File: src/rtl/mp_seq_if.sv
// Bus bundle between the multi-cycle sequencer and its environment
// (instruction source, register file, ALU, status consumers).
interface mp_seq_if #(
  parameter int CNT_W = 16
);
  logic             instr_valid;
  logic [31:0]      instr_in;
  logic             instr_ready;
  logic [4:0]       rf_raddr1;
  logic [4:0]       rf_raddr2;
  logic [31:0]      rf_rdata1;
  logic [31:0]      rf_rdata2;
  logic [5:0]       alu_opcode;
  logic [31:0]      alu_a;
  logic [31:0]      alu_b;
  logic [31:0]      alu_result;
  logic             rf_we;
  logic [4:0]       rf_waddr;
  logic [31:0]      rf_wdata;
  logic             done;
  logic             illegal;
  logic [31:0]      result;
  logic [CNT_W-1:0] retired_cnt;

  modport master (
    input  instr_valid, instr_in, rf_rdata1, rf_rdata2, alu_result,
    output instr_ready, rf_raddr1, rf_raddr2, alu_opcode, alu_a, alu_b,
           rf_we, rf_waddr, rf_wdata, done, illegal, result, retired_cnt
  );

  modport slave (
    output instr_valid, instr_in, rf_rdata1, rf_rdata2, alu_result,
    input  instr_ready, rf_raddr1, rf_raddr2, alu_opcode, alu_a, alu_b,
           rf_we, rf_waddr, rf_wdata, done, illegal, result, retired_cnt
  );
endinterface

File: src/rtl/mp_seq_ctrl.sv
// Five-state multi-cycle instruction sequencer: fetch handshake, decode,
// register read, ALU execute and write-back, all outputs registered.
module mp_seq_ctrl #(
  parameter int CNT_W = 16
) (
  input  logic     clk,
  input  logic     rst_n,
  mp_seq_if.master bus
);

  localparam int DATA_W = 32;
  localparam int ADDR_W = 5;
  localparam int OP_W   = 6;

  typedef enum logic [2:0] {
    IDLE   = 3'd0,
    DECODE = 3'd1,
    READ   = 3'd2,
    EXEC   = 3'd3,
    WB     = 3'd4
  } state_t;

  function automatic logic is_legal(input logic [OP_W-1:0] op);
    logic ok;
    case (op)
      6'd1, 6'd4, 6'd5, 6'd6, 6'd7, 6'd8, 6'd9,
      6'd11, 6'd12, 6'd13, 6'd14: ok = 1'b1;
      default:                    ok = 1'b0;
    endcase
    return ok;
  endfunction

  state_t              state_q,    state_d;
  logic [OP_W-1:0]     op_q,       op_d;
  logic [ADDR_W-1:0]   src1_q,     src1_d;
  logic [ADDR_W-1:0]   src2_q,     src2_d;
  logic [ADDR_W-1:0]   dest_q,     dest_d;
  logic [ADDR_W-1:0]   raddr1_q,   raddr1_d;
  logic [ADDR_W-1:0]   raddr2_q,   raddr2_d;
  logic [OP_W-1:0]     alu_op_q,   alu_op_d;
  logic [DATA_W-1:0]   alu_a_q,    alu_a_d;
  logic [DATA_W-1:0]   alu_b_q,    alu_b_d;
  logic [DATA_W-1:0]   alu_res_q,  alu_res_d;
  logic                rf_we_q,    rf_we_d;
  logic [ADDR_W-1:0]   rf_waddr_q, rf_waddr_d;
  logic [DATA_W-1:0]   rf_wdata_q, rf_wdata_d;
  logic                done_q,     done_d;
  logic                illegal_q,  illegal_d;
  logic [DATA_W-1:0]   result_q,   result_d;
  logic [CNT_W-1:0]    cnt_q,      cnt_d;

  logic unused_instr_hi;
  assign unused_instr_hi = ^bus.instr_in[31:21];

  always_comb begin
    state_d    = state_q;
    op_d       = op_q;
    src1_d     = src1_q;
    src2_d     = src2_q;
    dest_d     = dest_q;
    raddr1_d   = raddr1_q;
    raddr2_d   = raddr2_q;
    alu_op_d   = alu_op_q;
    alu_a_d    = alu_a_q;
    alu_b_d    = alu_b_q;
    alu_res_d  = alu_res_q;
    rf_we_d    = 1'b0;
    rf_waddr_d = rf_waddr_q;
    rf_wdata_d = rf_wdata_q;
    done_d     = 1'b0;
    illegal_d  = 1'b0;
    result_d   = result_q;
    cnt_d      = cnt_q;

    case (state_q)
      IDLE: begin
        if (bus.instr_valid) begin
          op_d    = bus.instr_in[5:0];
          src1_d  = bus.instr_in[10:6];
          src2_d  = bus.instr_in[15:11];
          dest_d  = bus.instr_in[20:16];
          state_d = DECODE;
        end
      end
      DECODE: begin
        if (is_legal(op_q)) begin
          raddr1_d = src1_q;
          raddr2_d = src2_q;
          state_d  = READ;
        end else begin
          done_d    = 1'b1;
          illegal_d = 1'b1;
          state_d   = IDLE;
        end
      end
      // Operand registers double as the ALU input registers, so the ALU
      // inputs only move on entry to EXEC and hold everywhere else.
      READ: begin
        alu_a_d  = bus.rf_rdata1;
        alu_b_d  = bus.rf_rdata2;
        alu_op_d = op_q;
        state_d  = EXEC;
      end
      EXEC: begin
        alu_res_d = bus.alu_result;
        state_d   = WB;
      end
      WB: begin
        rf_we_d    = (dest_q != '0);
        rf_waddr_d = dest_q;
        rf_wdata_d = alu_res_q;
        done_d     = 1'b1;
        result_d   = alu_res_q;
        cnt_d      = cnt_q + CNT_W'(1);
        state_d    = IDLE;
      end
      default: state_d = IDLE;
    endcase
  end

  // Reset clears every register so an in-flight instruction is dropped
  // without a write-back or done pulse.
  always_ff @(posedge clk or negedge rst_n) begin
    if (!rst_n) begin
      state_q    <= IDLE;
      op_q       <= '0;
      src1_q     <= '0;
      src2_q     <= '0;
      dest_q     <= '0;
      raddr1_q   <= '0;
      raddr2_q   <= '0;
      alu_op_q   <= '0;
      alu_a_q    <= '0;
      alu_b_q    <= '0;
      alu_res_q  <= '0;
      rf_we_q    <= 1'b0;
      rf_waddr_q <= '0;
      rf_wdata_q <= '0;
      done_q     <= 1'b0;
      illegal_q  <= 1'b0;
      result_q   <= '0;
      cnt_q      <= '0;
    end else begin
      state_q    <= state_d;
      op_q       <= op_d;
      src1_q     <= src1_d;
      src2_q     <= src2_d;
      dest_q     <= dest_d;
      raddr1_q   <= raddr1_d;
      raddr2_q   <= raddr2_d;
      alu_op_q   <= alu_op_d;
      alu_a_q    <= alu_a_d;
      alu_b_q    <= alu_b_d;
      alu_res_q  <= alu_res_d;
      rf_we_q    <= rf_we_d;
      rf_waddr_q <= rf_waddr_d;
      rf_wdata_q <= rf_wdata_d;
      done_q     <= done_d;
      illegal_q  <= illegal_d;
      result_q   <= result_d;
      cnt_q      <= cnt_d;
    end
  end

  // Ready is held low while reset is asserted and rises on release.
  assign bus.instr_ready = rst_n & (state_q == IDLE);
  assign bus.rf_raddr1   = raddr1_q;
  assign bus.rf_raddr2   = raddr2_q;
  assign bus.alu_opcode  = alu_op_q;
  assign bus.alu_a       = alu_a_q;
  assign bus.alu_b       = alu_b_q;
  assign bus.rf_we       = rf_we_q;
  assign bus.rf_waddr    = rf_waddr_q;
  assign bus.rf_wdata    = rf_wdata_q;
  assign bus.done        = done_q;
  assign bus.illegal     = illegal_q;
  assign bus.result      = result_q;
  assign bus.retired_cnt = cnt_q;

endmodule

File: src/flat_wrapper.sv
// flat-port wrapper written by rule: the top's interface ports become plain ports
module mp_seq_ctrl_flat 
#(
  parameter int CNT_W = 16
)
  (clk, rst_n, bus_instr_valid, bus_instr_in, bus_rf_rdata1, bus_rf_rdata2, bus_alu_result, bus_instr_ready, bus_rf_raddr1, bus_rf_raddr2, bus_alu_opcode, bus_alu_a, bus_alu_b, bus_rf_we, bus_rf_waddr, bus_rf_wdata, bus_done, bus_illegal, bus_result, bus_retired_cnt);
  mp_seq_if #(.CNT_W(CNT_W)) bus_i ();
  input  logic clk;
  input  logic rst_n;
  input wire logic [$bits(bus_i.instr_valid)-1:0] bus_instr_valid;
  input wire logic [$bits(bus_i.instr_in)-1:0] bus_instr_in;
  input wire logic [$bits(bus_i.rf_rdata1)-1:0] bus_rf_rdata1;
  input wire logic [$bits(bus_i.rf_rdata2)-1:0] bus_rf_rdata2;
  input wire logic [$bits(bus_i.alu_result)-1:0] bus_alu_result;
  output wire logic [$bits(bus_i.instr_ready)-1:0] bus_instr_ready;
  output wire logic [$bits(bus_i.rf_raddr1)-1:0] bus_rf_raddr1;
  output wire logic [$bits(bus_i.rf_raddr2)-1:0] bus_rf_raddr2;
  output wire logic [$bits(bus_i.alu_opcode)-1:0] bus_alu_opcode;
  output wire logic [$bits(bus_i.alu_a)-1:0] bus_alu_a;
  output wire logic [$bits(bus_i.alu_b)-1:0] bus_alu_b;
  output wire logic [$bits(bus_i.rf_we)-1:0] bus_rf_we;
  output wire logic [$bits(bus_i.rf_waddr)-1:0] bus_rf_waddr;
  output wire logic [$bits(bus_i.rf_wdata)-1:0] bus_rf_wdata;
  output wire logic [$bits(bus_i.done)-1:0] bus_done;
  output wire logic [$bits(bus_i.illegal)-1:0] bus_illegal;
  output wire logic [$bits(bus_i.result)-1:0] bus_result;
  output wire logic [$bits(bus_i.retired_cnt)-1:0] bus_retired_cnt;
  assign bus_i.instr_valid = bus_instr_valid;
  assign bus_i.instr_in = bus_instr_in;
  assign bus_i.rf_rdata1 = bus_rf_rdata1;
  assign bus_i.rf_rdata2 = bus_rf_rdata2;
  assign bus_i.alu_result = bus_alu_result;
  assign bus_instr_ready = bus_i.instr_ready;
  assign bus_rf_raddr1 = bus_i.rf_raddr1;
  assign bus_rf_raddr2 = bus_i.rf_raddr2;
  assign bus_alu_opcode = bus_i.alu_opcode;
  assign bus_alu_a = bus_i.alu_a;
  assign bus_alu_b = bus_i.alu_b;
  assign bus_rf_we = bus_i.rf_we;
  assign bus_rf_waddr = bus_i.rf_waddr;
  assign bus_rf_wdata = bus_i.rf_wdata;
  assign bus_done = bus_i.done;
  assign bus_illegal = bus_i.illegal;
  assign bus_result = bus_i.result;
  assign bus_retired_cnt = bus_i.retired_cnt;
  mp_seq_ctrl #(.CNT_W(CNT_W)) u_core (.clk(clk), .rst_n(rst_n), .bus(bus_i));
endmodule
File: config.mk
export PLATFORM = ihp-sg13g2
export DESIGN_NAME = mp_seq_ctrl_flat
export DESIGN_NICKNAME = d
export VERILOG_FILES = /design/src/rtl/mp_seq_if.sv /design/src/rtl/mp_seq_ctrl.sv /design/src/flat_wrapper.sv
export SDC_FILE = /design/constraint.sdc
export NUM_CORES = 1
export LEC_CHECK = 0
export BUFFER_PORTS_ARGS = -buffer_cell sg13g2_buf_2
export CORE_ASPECT_RATIO = 1.5
export CORE_MARGIN = 25
export CORE_UTILIZATION = 45
export DETAILED_ROUTE_END_ITERATION = 10
export HOLD_SLACK_MARGIN = 0.06
export PLACE_DENSITY_LB_ADDON = 0.12
export SETUP_SLACK_MARGIN = 0.2
export SYNTH_ARGS = -nofsm -noshare
export SYNTH_HDL_FRONTEND = slang
export SYNTH_SLANG_ARGS = --single-unit
File: constraint.sdc
create_clock -name clk -period 1.2 [get_ports clk]
set_clock_uncertainty 0.15 [all_clocks]
set_input_delay 0.3 -clock clk [delete_from_list [all_inputs] [get_ports clk]]
set_output_delay 0.3 -clock clk [all_outputs]
set_load 0.03 [all_outputs]
==> results.py, run 1 <==
metrics = {
    "status": {
        "run_status": "finished with violations",
        "violations": "max-fanout violations, negative setup slack",
    },
    "yosys": {
        "ys_types": 27,
        "synthCells": 487,
        "ys_ff_latch": 192,
        "synthFlopType": "dfrbpq_1",
        "syn_area_um2": 13700,
        "synth_fp_nets": 618,
        "ys_seq_area_share_pct": 68.5,
        "netlist_top_cells_area": "dfrbpq_1 68%, mux2_1 22%, buf_1 1.7%, buf_2 0.86%, xnor2_1 0.85%",
        "synth_top_area_share_pct": 68.5,
        "syn_avg_cell_area_um2": 28.2,
        "yosysWarnings": 1,
        "yosysTopAreaCell": "dfrbpq_1",
    },
    "power_and_ir_drop": {
        "power_density_nw_per_um2": 1380,
        "peakVddDrop_mv": 18.3,
        "leakage_nw": 700,
    },
    "clock_tree": {
        "numCtsBuffers": 49,
        "h-tree-depth": 5,
        "cts_tree": "done",
        "clockRootBuffer": "buf_8",
        "cts_sinks": 192,
        "clk_pin_slew_ns": 0.03,
        "worstSkewPairLatency_ns": 0.38,
        "clock_tree.buffer_depth": 3,
    },
    "sta": {
        "worstMarginPinSlew_ns": 0.258,
        "setup_viol": 49,
        "hold_violations": 0,
        "hold_ws_ns": 0.111,
        "fin_crit_sh_pct": 114,
        "rsz0062_at_grt": "yes",
        "period_needed_ns": 1.37,
        "finalWorstSetupSlack_ns": -0.168,
        "drv_slew": 0,
        "relSlewSlack_pct": 89.7,
        "drv_fanout": 1,
        "fmax_mhz": 731,
    },
    "routing": {
        "wl_metal3_um": 18000,
        "initialDrtViolationCount": 416,
        "wl_metal2_um": 24400,
        "vias": 6476,
        "drc": 0,
        "drt_wl_total_um": 43700,
        "wl_per_cell_um": 38.9,
        "wl_metal4_um": 1300,
        "post_drt_via_cell_ratio": 5.76,
        "ant_nets": 0,
        "first_pass_iters": 4,
    },
    "setup_path": {
        "critical_path_buf_inv_count": 3,
        "critPathSlowestCell": "dfrbpq_2",
        "cpLargestDelayFamily": "simple AND/OR/NAND/NOR gates",
        "worstReg2RegStart": "u_core.state_q[2]",
        "criticalPathCategory": "reg2reg",
        "max_stage_delay_ns": 0.20,
        "required_ns": 1.29,
        "worstPathCellList": "buf_8 > nor2b_2 > nand4_1 > buf_4 > buf_8 > nor4_2 > xor2_1",
        "reg2reg_to": "u_core.bus.retired_cnt[15]",
        "arrival_ns": 1.45,
        "reg2regPathDepth": 7,
        "cp-end-kind": "flip-flop",
        "crit_top_cell": "buf_8",
        "cp_max_fo": 4,
        "start_kind": "flip-flop",
        "r2r_setup_slack_ns": -0.17,
    },
    "global_routing": {
        "grt_busiest_layer": "Metal2",
        "grt-ovfl-total": 0,
        "grtUsagemetal3_pct": 15.6,
        "antenna_found_initial": 0,
        "grt.total_usage_pct": 10.7,
        "grt_pass1_vias": 6752,
        "use_metal2_pct": 28.0,
        "grt_pass1_wl_um": 58800,
        "grtUsagemetal4_pct": 0.376,
        "grt_max_degree": 17,
    },
    "placement": {
        "placed_cells": 806,
        "gp_congestion": 0.609,
        "post-dp-hpwl_um": 24800,
        "io_buffer_count": 288,
        "detailedPlace.worstSlack_ns": -0.0140,
    },
    "floorplanning": {
        "pin_count": 300,
        "well_tap_count": 0,
        "coreArea_um2": 30100,
        "start_util_pct": 45.7,
        "rows": 56,
        "die_w_um": 193,
        "die_y_um": 264,
        "dieArea_um2": 50800,
    },
    "finish": {
        "final_cells": 1124,
        "multi_input_area_um2": 3850,
        "fillers": 795,
        "final_common_cell": "buf_8",
        "drive_gt1_share_pct": 50.7,
        "nets": 1251,
        "diodes": 0,
        "final_cell_mix": "229 x buf_8, 169 x mux2_1, 164 x buf_1",
        "synthToLayoutAreaGrowth_pct": 81.6,
        "register_area_um2": 9660,
    },
    "min_path": {
        "worstHoldPathType": "in2async",
    },
    "flow_run": {
        "drv_cap": 0,
    },
}
[worst max-delay path by stage]
stage	start	end	slack, ns	cells past startpoint
2_1_floorplan	u_core.bus.retired_cnt[3]	u_core.bus.retired_cnt[14]	0.07	5
3_3_place_gp	u_core.state_q[2]	u_core.bus.retired_cnt[8]	-0.02	6
3_5_place_dp	u_core.bus.retired_cnt[4]	u_core.bus.retired_cnt[10]	-0.01	6
4_1_cts	u_core.state_q[0]	bus_instr_ready	-0.15	3
5_1_grt	u_core.state_q[2]	u_core.bus.retired_cnt[15]	-0.24	7
6_report	u_core.state_q[2]	u_core.bus.retired_cnt[15]	-0.17	7
[repair_timing]
item                       in CTS  in global routing
gates resized for setup       513                 52
setup buffers                  93                 52
hold endpoints to repair      118                  0
setup endpoints to repair     337                359
pin swaps                       7                 17
hold buffers                  118                  0
[registers in the layout, summed over array words and instances (netlist names), 3 cells and up]
| name | flops |
|---|---|
| u_core.alu_res_q | 32 |
| u_core.bus.alu_a | 32 |
| u_core.bus.alu_b | 32 |
| u_core.bus.rf_wdata | 32 |
| u_core.bus.retired_cnt | 16 |
| u_core.bus.alu_opcode | 6 |
| u_core.op_q | 6 |
| u_core.bus.rf_raddr1 | 5 |
| u_core.bus.rf_raddr2 | 5 |
| u_core.bus.rf_waddr | 5 |
| u_core.dest_q | 5 |
| u_core.src1_q | 5 |
| u_core.src2_q | 5 |
| u_core.state_q | 3 |
[layout make-up]
cell class,count,area share [%]
Clock buffer,55,6.21
Inverter,7,0.153
Multi-Input combinational cell,234,15.4
Sequential cell,192,38.7
Timing Repair Buffer,636,39.5
[power breakdown]
part | switching [mW] | total [mW] | internal, mW
clock network | 2.07 | 6.08 | 4.01
logic | 5.20 | 13.3 | 8.11
registers | 1.80 | 14.9 | 13.1
total | 9.07 | 34.3 | 25.3
[worst register-to-register path: stages (launching register included)]
cell and delay (ns):
dfrbpq_2 0.20, buf_8 0.08, nor2b_2 0.11, nand4_1 0.14, buf_4 0.13, buf_8 0.08
nor4_2 0.18, xor2_1 0.17
[routing by layer]
layer | share of wire, % | vias to the layer above
Metal1 | - | 3090
Metal2 | 56 | 3214
Metal3 | 41 | 168
Metal4 | 3.0 | 4
Metal5 | 0.014 | -
[cells by family (layout without fill, tap and decap cells)]
logic type      count (synthesis)  count (layout)  share of synthesized area, %
mux                           169             169                          22.3
compound gates                  3               3                         0.211
simple gates                   46              46                          3.24
flops                         192             192                          68.5
buf+inv                        61             698                          4.04
xor+xnor                       16              16                          1.69
[metrics by stage]
| stage | power (mW) | TNS (ns) | cell area [µm²] | util, % |
|---|---|---|---|---|
| global route | 35.4 | -6.89 | 24900 | 82.9 |
| finish | 34.3 | -2.75 | 24900 | 82.9 |
| global placement | 21.5 | -0.0223 | 16800 | 55.9 |
| floorplan | 18.7 | 0 | 13900 | - |
| detailed placement | 21.7 | -0.0580 | 16800 | 55.9 |
| CTS | 33.1 | -3.57 | 24100 | 80.0 |
[synthesized netlist by cell type, drive strengths merged, types with 2 or more instances]
library cell  count
xnor2             8
buf              54
inv               7
and3              2
and2              2
dfrbpq          192
nand3             3
nand2b            3
nor2b             5
xor2              8
mux2            169
nor4              2
nor3              7
nand2             9
nor2              7
nand4             2
and4              3
No activity file was read; power rests on OpenSTA's default activity.
==> run 2, diff against run 1 <==
--- a/config.mk
+++ b/config.mk
@@ -6,6 +6,7 @@
 export NUM_CORES = 1
 export LEC_CHECK = 0
 export BUFFER_PORTS_ARGS = -buffer_cell sg13g2_buf_2
+export CAP_MARGIN = 30
 export CORE_ASPECT_RATIO = 1.5
 export CORE_MARGIN = 25
 export CORE_UTILIZATION = 45
==> constraint.sdc (replaced) <==
create_clock -name clk -period 1.1 [get_ports clk]
set_clock_uncertainty 0.15 [all_clocks]
set_input_delay 0.275 -clock clk [delete_from_list [all_inputs] [get_ports clk]]
set_output_delay 0.275 -clock clk [all_outputs]
set_load 0.03 [all_outputs]
==> results.py, run 2 (synthesized netlist as in run 1, its figures left out) <==
metrics = {
    "routing": {
        "ant_nets": 0,
        "drt_wl_total_um": 46100,
        "wl_per_cell_um": 39.4,
        "first_pass_iters": 5,
        "drc": 0,
        "post_drt_via_cell_ratio": 5.76,
        "vias": 6742,
        "initialDrtViolationCount": 448,
    },
    "power_and_ir_drop": {
        "power.switching_mw": 10.1,
        "internal_power_mw": 27.6,
        "swShare_pct": 26.9,
        "combPwrFrac_pct": 39.2,
        "p_clk_share_pct": 17.7,
        "power_density_nw_per_um2": 1480,
        "peakVddDrop_mv": 14.9,
        "finalPower_mw": 37.7,
        "power_frac_seq_pct": 43.1,
        "leakage_nw": 679,
    },
    "sta": {
        "fin_crit_sh_pct": 124,
        "drv_fanout": 1,
        "drv_slew": 0,
        "finalWorstSetupSlack_ns": -0.262,
        "relSlewSlack_pct": 89.1,
        "period_needed_ns": 1.36,
        "worstMarginPinSlew_ns": 0.274,
        "hold_violations": 0,
        "rsz0062_at_grt": "yes",
        "setup_viol": 217,
        "fmax_mhz": 734,
    },
    "setup_path": {
        "worstPathCellList": "buf_8 > nor3_2 > and2_2 > buf_8",
        "cp.depth": 4,
        "critPathSlowestCell": "dfrbpq_2",
        "critical_path_buf_inv_count": 2,
        "criticalPathCategory": "reg2out",
        "start_kind": "flip-flop",
        "crit_top_cell": "buf_8",
        "cp-end-kind": "output pin",
        "arrival_ns": 0.94,
        "required_ns": 0.67,
        "reg2regPathDepth": 8,
        "max_stage_delay_ns": 0.19,
        "r2r_setup_slack_ns": -0.20,
        "worstReg2RegStart": "u_core.state_q[2]",
        "cpLargestDelayFamily": "simple AND/OR/NAND/NOR gates",
        "reg2reg_to": "u_core.bus.retired_cnt[8]",
        "cp_max_fo": 3,
    },
    "clock_tree": {
        "numCtsBuffers": 49,
        "cts_tree": "done",
        "h-tree-depth": 5,
        "clockRootBuffer": "buf_8",
        "worstSkewPairLatency_ns": 0.38,
        "cts_sinks": 192,
        "clock_tree.buffer_depth": 3,
        "clk_pin_slew_ns": 0.03,
    },
    "placement": {
        "post-dp-hpwl_um": 24600,
        "gp_congestion": 0.611,
        "detailedPlace.worstSlack_ns": -0.127,
        "io_buffer_count": 288,
    },
    "finish": {
        "diodes": 0,
        "fillers": 766,
        "multi_input_area_um2": 3860,
        "register_area_um2": 9660,
        "nets": 1300,
        "final_common_cell": "buf_8",
        "drive_gt1_share_pct": 50.2,
        "synthToLayoutAreaGrowth_pct": 85.1,
        "final_cell_mix": "236 x buf_8, 196 x buf_1, 169 x mux2_1",
    },
    "floorplanning": {
        "start_util_pct": 45.7,
        "die_w_um": 193,
        "coreArea_um2": 30100,
        "die_y_um": 264,
        "rows": 56,
        "dieArea_um2": 50800,
        "well_tap_count": 0,
        "pin_count": 300,
    },
    "global_routing": {
        "grt_pass1_vias": 7052,
        "grt_pass1_wl_um": 61100,
        "grt.total_usage_pct": 11.1,
        "grt-ovfl-total": 0,
        "antenna_found_initial": 0,
        "grt_max_degree": 17,
    },
    "status": {
        "violations": "max-fanout violations, negative setup slack",
        "run_status": "finished with violations",
    },
    "min_path": {
        "worstHoldPathType": "in2async",
    },
    "flow_run": {
        "drv_cap": 0,
    },
}
-- run 2: repair_timing --
action	4_1_cts	5_1_grt
pin swaps	9	9
setup buffers	102	58
setup endpoints to repair	359	360
gates resized for setup	528	21
hold buffers	118	0
hold endpoints to repair	118	0
-- run 2: worst register-to-register path: stages, from the launching register on --
cell,delay (ns)
dfrbpq_2,0.19
buf_1,0.07
nor2b_2,0.11
buf_2,0.09
nand4_1,0.09
buf_4,0.14
buf_1,0.09
nor3_2,0.08
xor2_1,0.15
-- run 2: cell type report --
cell class | instances | area share [%]
Clock buffer | 53 | 6.03
Sequential cell | 192 | 38.0
Timing Repair Buffer | 685 | 40.6
Multi-Input combinational cell | 234 | 15.2
Inverter | 7 | 0.150
-- run 2: metrics by stage --
stage / cell area, µm² / hold slack, ns / utilization (%) / cells / setup TNS [ns]
floorplan: 14200 / 0.120 / - / 487 / -0.116
global placement: 17300 / 0.118 / 57.6 / 839 / -1.73
detailed placement: 17300 / 0.126 / 57.7 / 840 / -3.39
CTS: 24900 / 0.0641 / 82.6 / 1113 / -12.37
global route: 25400 / 0.0999 / 84.5 / 1171 / -34.70
finish: 25400 / 0.108 / 84.5 / 1171 / -17.06
-- run 2: power groups by stage --
stage	Sequential, mW	Clock [mW]	Combinational [mW]
after floorplan	16.9	0	3.69
after global placement	15.1	0	8.65
after detailed placement	15.2	0	8.70
after CTS	16.0	6.58	13.7
after global routing	16.5	6.97	15.5
final	16.3	6.66	14.8
-- run 2: worst max path at each step --
stage | start | endpoint
after floorplan | u_core.bus.retired_cnt[3] | u_core.bus.retired_cnt[14]
after global placement | rst_n | u_core.bus.rf_wdata[7]
after detailed placement | rst_n | u_core.src1_q[4]
after CTS | u_core.state_q[0] | bus_instr_ready
after global routing | u_core.state_q[0] | bus_instr_ready
final | u_core.state_q[2] | bus_instr_ready
-- run 2: routing by layer --
metal,share of wire [%],GRT usage (%),wire length [µm],vias to the layer above
Metal2,55,28.6,25300,3379
Metal1,-,-,-,3184
Metal3,42,16.8,19300,175
Metal5,0.054,0,25,-
Metal4,3.2,0.122,1480,4
==> run 3, diff against run 2 <==
==> constraint.sdc (replaced) <==
create_clock -name clk -period 1.1 [get_ports clk]
set_clock_uncertainty 0.15 [all_clocks]
set_input_delay 0.165 -clock clk [delete_from_list [all_inputs] [get_ports clk]]
set_output_delay 0.165 -clock clk [all_outputs]
set_load 0.03 [all_outputs]
==> results.py, run 3 (synthesized netlist as in run 1, its figures left out) <==
metrics = {
    "finish": {
        "final_cell_area_um2": 26000,
        "fillers": 694,
        "synthToLayoutAreaGrowth_pct": 89.0,
        "final_cells": 1175,
        "register_area_um2": 9660,
        "multi_input_area_um2": 3860,
        "nets": 1302,
        "drive_gt1_share_pct": 51.2,
        "diodes": 0,
        "final_cell_mix": "238 x buf_8, 182 x buf_1, 169 x mux2_1",
        "final_common_cell": "buf_8",
    },
    "clock_tree": {
        "h-tree-depth": 5,
        "clockRootBuffer": "buf_8",
        "cts_sinks": 192,
        "numCtsBuffers": 49,
        "worstSkewPairLatency_ns": 0.37,
        "clk_pin_slew_ns": 0.03,
        "cts_tree": "done",
        "clock_tree.buffer_depth": 3,
    },
    "global_routing": {
        "grt-ovfl-total": 0,
        "grt_pass1_wl_um": 60200,
        "grt_pass1_vias": 6999,
        "grt.total_usage_pct": 10.8,
        "grt_max_degree": 17,
        "antenna_found_initial": 0,
    },
    "setup_path": {
        "reg2reg_to": "u_core.bus.retired_cnt[15]",
        "cp.depth": 5,
        "worstPathCellList": "buf_8 > nor3_2 > buf_1 > and2_1 > buf_8",
        "critPathLaunch": "u_core.state_q[2]",
        "required_ns": 0.78,
        "reg2regPathDepth": 7,
        "r2r_setup_slack_ns": -0.21,
        "arrival_ns": 1.04,
        "max_stage_delay_ns": 0.20,
        "start_kind": "flip-flop",
        "cp_max_fo": 4,
        "cpLargestDelayFamily": "buffers and inverters",
        "critical_path_buf_inv_count": 3,
        "cp-end-kind": "output pin",
        "crit_top_cell": "buf_8",
        "worstReg2RegStart": "u_core.state_q[1]",
        "worstSetupEndpoint": "bus_instr_ready",
        "criticalPathCategory": "reg2out",
        "critPathSlowestCell": "dfrbpq_2",
    },
    "routing": {
        "ant_nets": 0,
        "vias": 6821,
        "drc": 0,
        "wl_per_cell_um": 40.0,
        "post_drt_via_cell_ratio": 5.81,
        "drt_wl_total_um": 47000,
        "first_pass_iters": 4,
        "initialDrtViolationCount": 517,
    },
    "placement": {
        "detailedPlace.worstSlack_ns": -0.109,
        "gp_congestion": 0.635,
        "io_buffer_count": 288,
        "post-dp-hpwl_um": 24500,
        "placed_cells": 827,
        "dpl_cell_area_um2": 17200,
    },
    "sta": {
        "hold_ws_ns": 0.0942,
        "period_needed_ns": 1.36,
        "fin_crit_sh_pct": 124,
        "drv_slew": 0,
        "rsz0062_at_grt": "yes",
        "fmax_mhz": 736,
        "finalWorstSetupSlack_ns": -0.259,
        "hold_violations": 0,
        "drv_fanout": 1,
        "setup_viol": 188,
        "worstMarginPinSlew_ns": 0.240,
        "relSlewSlack_pct": 90.4,
    },
    "status": {
        "violations": "max-fanout violations, negative setup slack",
        "run_status": "finished with violations",
    },
    "floorplanning": {
        "rows": 56,
        "well_tap_count": 0,
        "die_y_um": 264,
        "die_w_um": 193,
        "start_util_pct": 45.7,
        "coreArea_um2": 30100,
        "dieArea_um2": 50800,
        "pin_count": 300,
    },
    "power_and_ir_drop": {
        "peakVddDrop_mv": 18.7,
        "power_density_nw_per_um2": 1470,
        "finalPower_mw": 38.3,
        "leakage_nw": 669,
    },
    "flow_run": {
        "drv_cap": 0,
    },
    "min_path": {
        "worstHoldPathType": "in2async",
    },
}
[run 3: cell types whose count changed in the layout (fill, tap and decap cells not counted), sizes merged]
| cell | before | now |
|---|---|---|
| dlygate4sd3 | 118 | 124 |
| buf | 620 | 618 |
[run 3: per-layer routing]
layer / track usage (%) / routed length [µm] / vias to the layer above
Metal2: 27.6 / 25400 / 3412
Metal5: 0 / 44 / -
Metal1: - / - / 3189
Metal4: 0.420 / 2010 / 2
Metal3: 16.4 / 19600 / 218
[run 3: timing repair]
item | CTS | global route
gates resized for setup | 546 | 41
endpoints found under the hold margin | 140 | 7
pin swaps | 12 | 8
hold buffers | 124 | 1
setup buffers | 99 | 70
setup endpoints to repair | 356 | 366
[run 3: how the worst min path moves through the flow]
stage / start / to / depth (start not counted)
6_report: rst_n / u_core.alu_res_q[21] / 2
5_1_grt: rst_n / u_core.alu_res_q[16] / 2
4_1_cts: rst_n / u_core.bus.rf_wdata[17] / 2
3_5_place_dp: u_core.bus.retired_cnt[15] / u_core.bus.retired_cnt[15] / 1
3_3_place_gp: u_core.bus.retired_cnt[15] / u_core.bus.retired_cnt[15] / 1
2_1_floorplan: rst_n / u_core.alu_res_q[0] / 0
[run 3: power breakdown]
part | total [mW] | internal [mW] | switching, mW
combinational | 15.3 | 9.31 | 5.96
clock | 6.69 | 4.38 | 2.31
sequential | 16.3 | 14.3 | 2.00
total | 38.3 | 28.0 | 10.3
[run 3: cell type report]
type	instances	share of cell area [%]
sequential	192	37.2
timing repair buffer	687	41.8
multi-input combinational	234	14.9
inverter	7	0.147
clock buffer	55	5.96
[run 3: through the flow]
stage | util (%) | setup TNS [ns]
2_1_floorplan | - | -0.116
3_3_place_gp | 57.2 | -1.53
3_5_place_dp | 57.2 | -2.56
4_1_cts | 83.6 | -9.78
5_1_grt | 86.3 | -31.35
6_report | 86.3 | -20.81
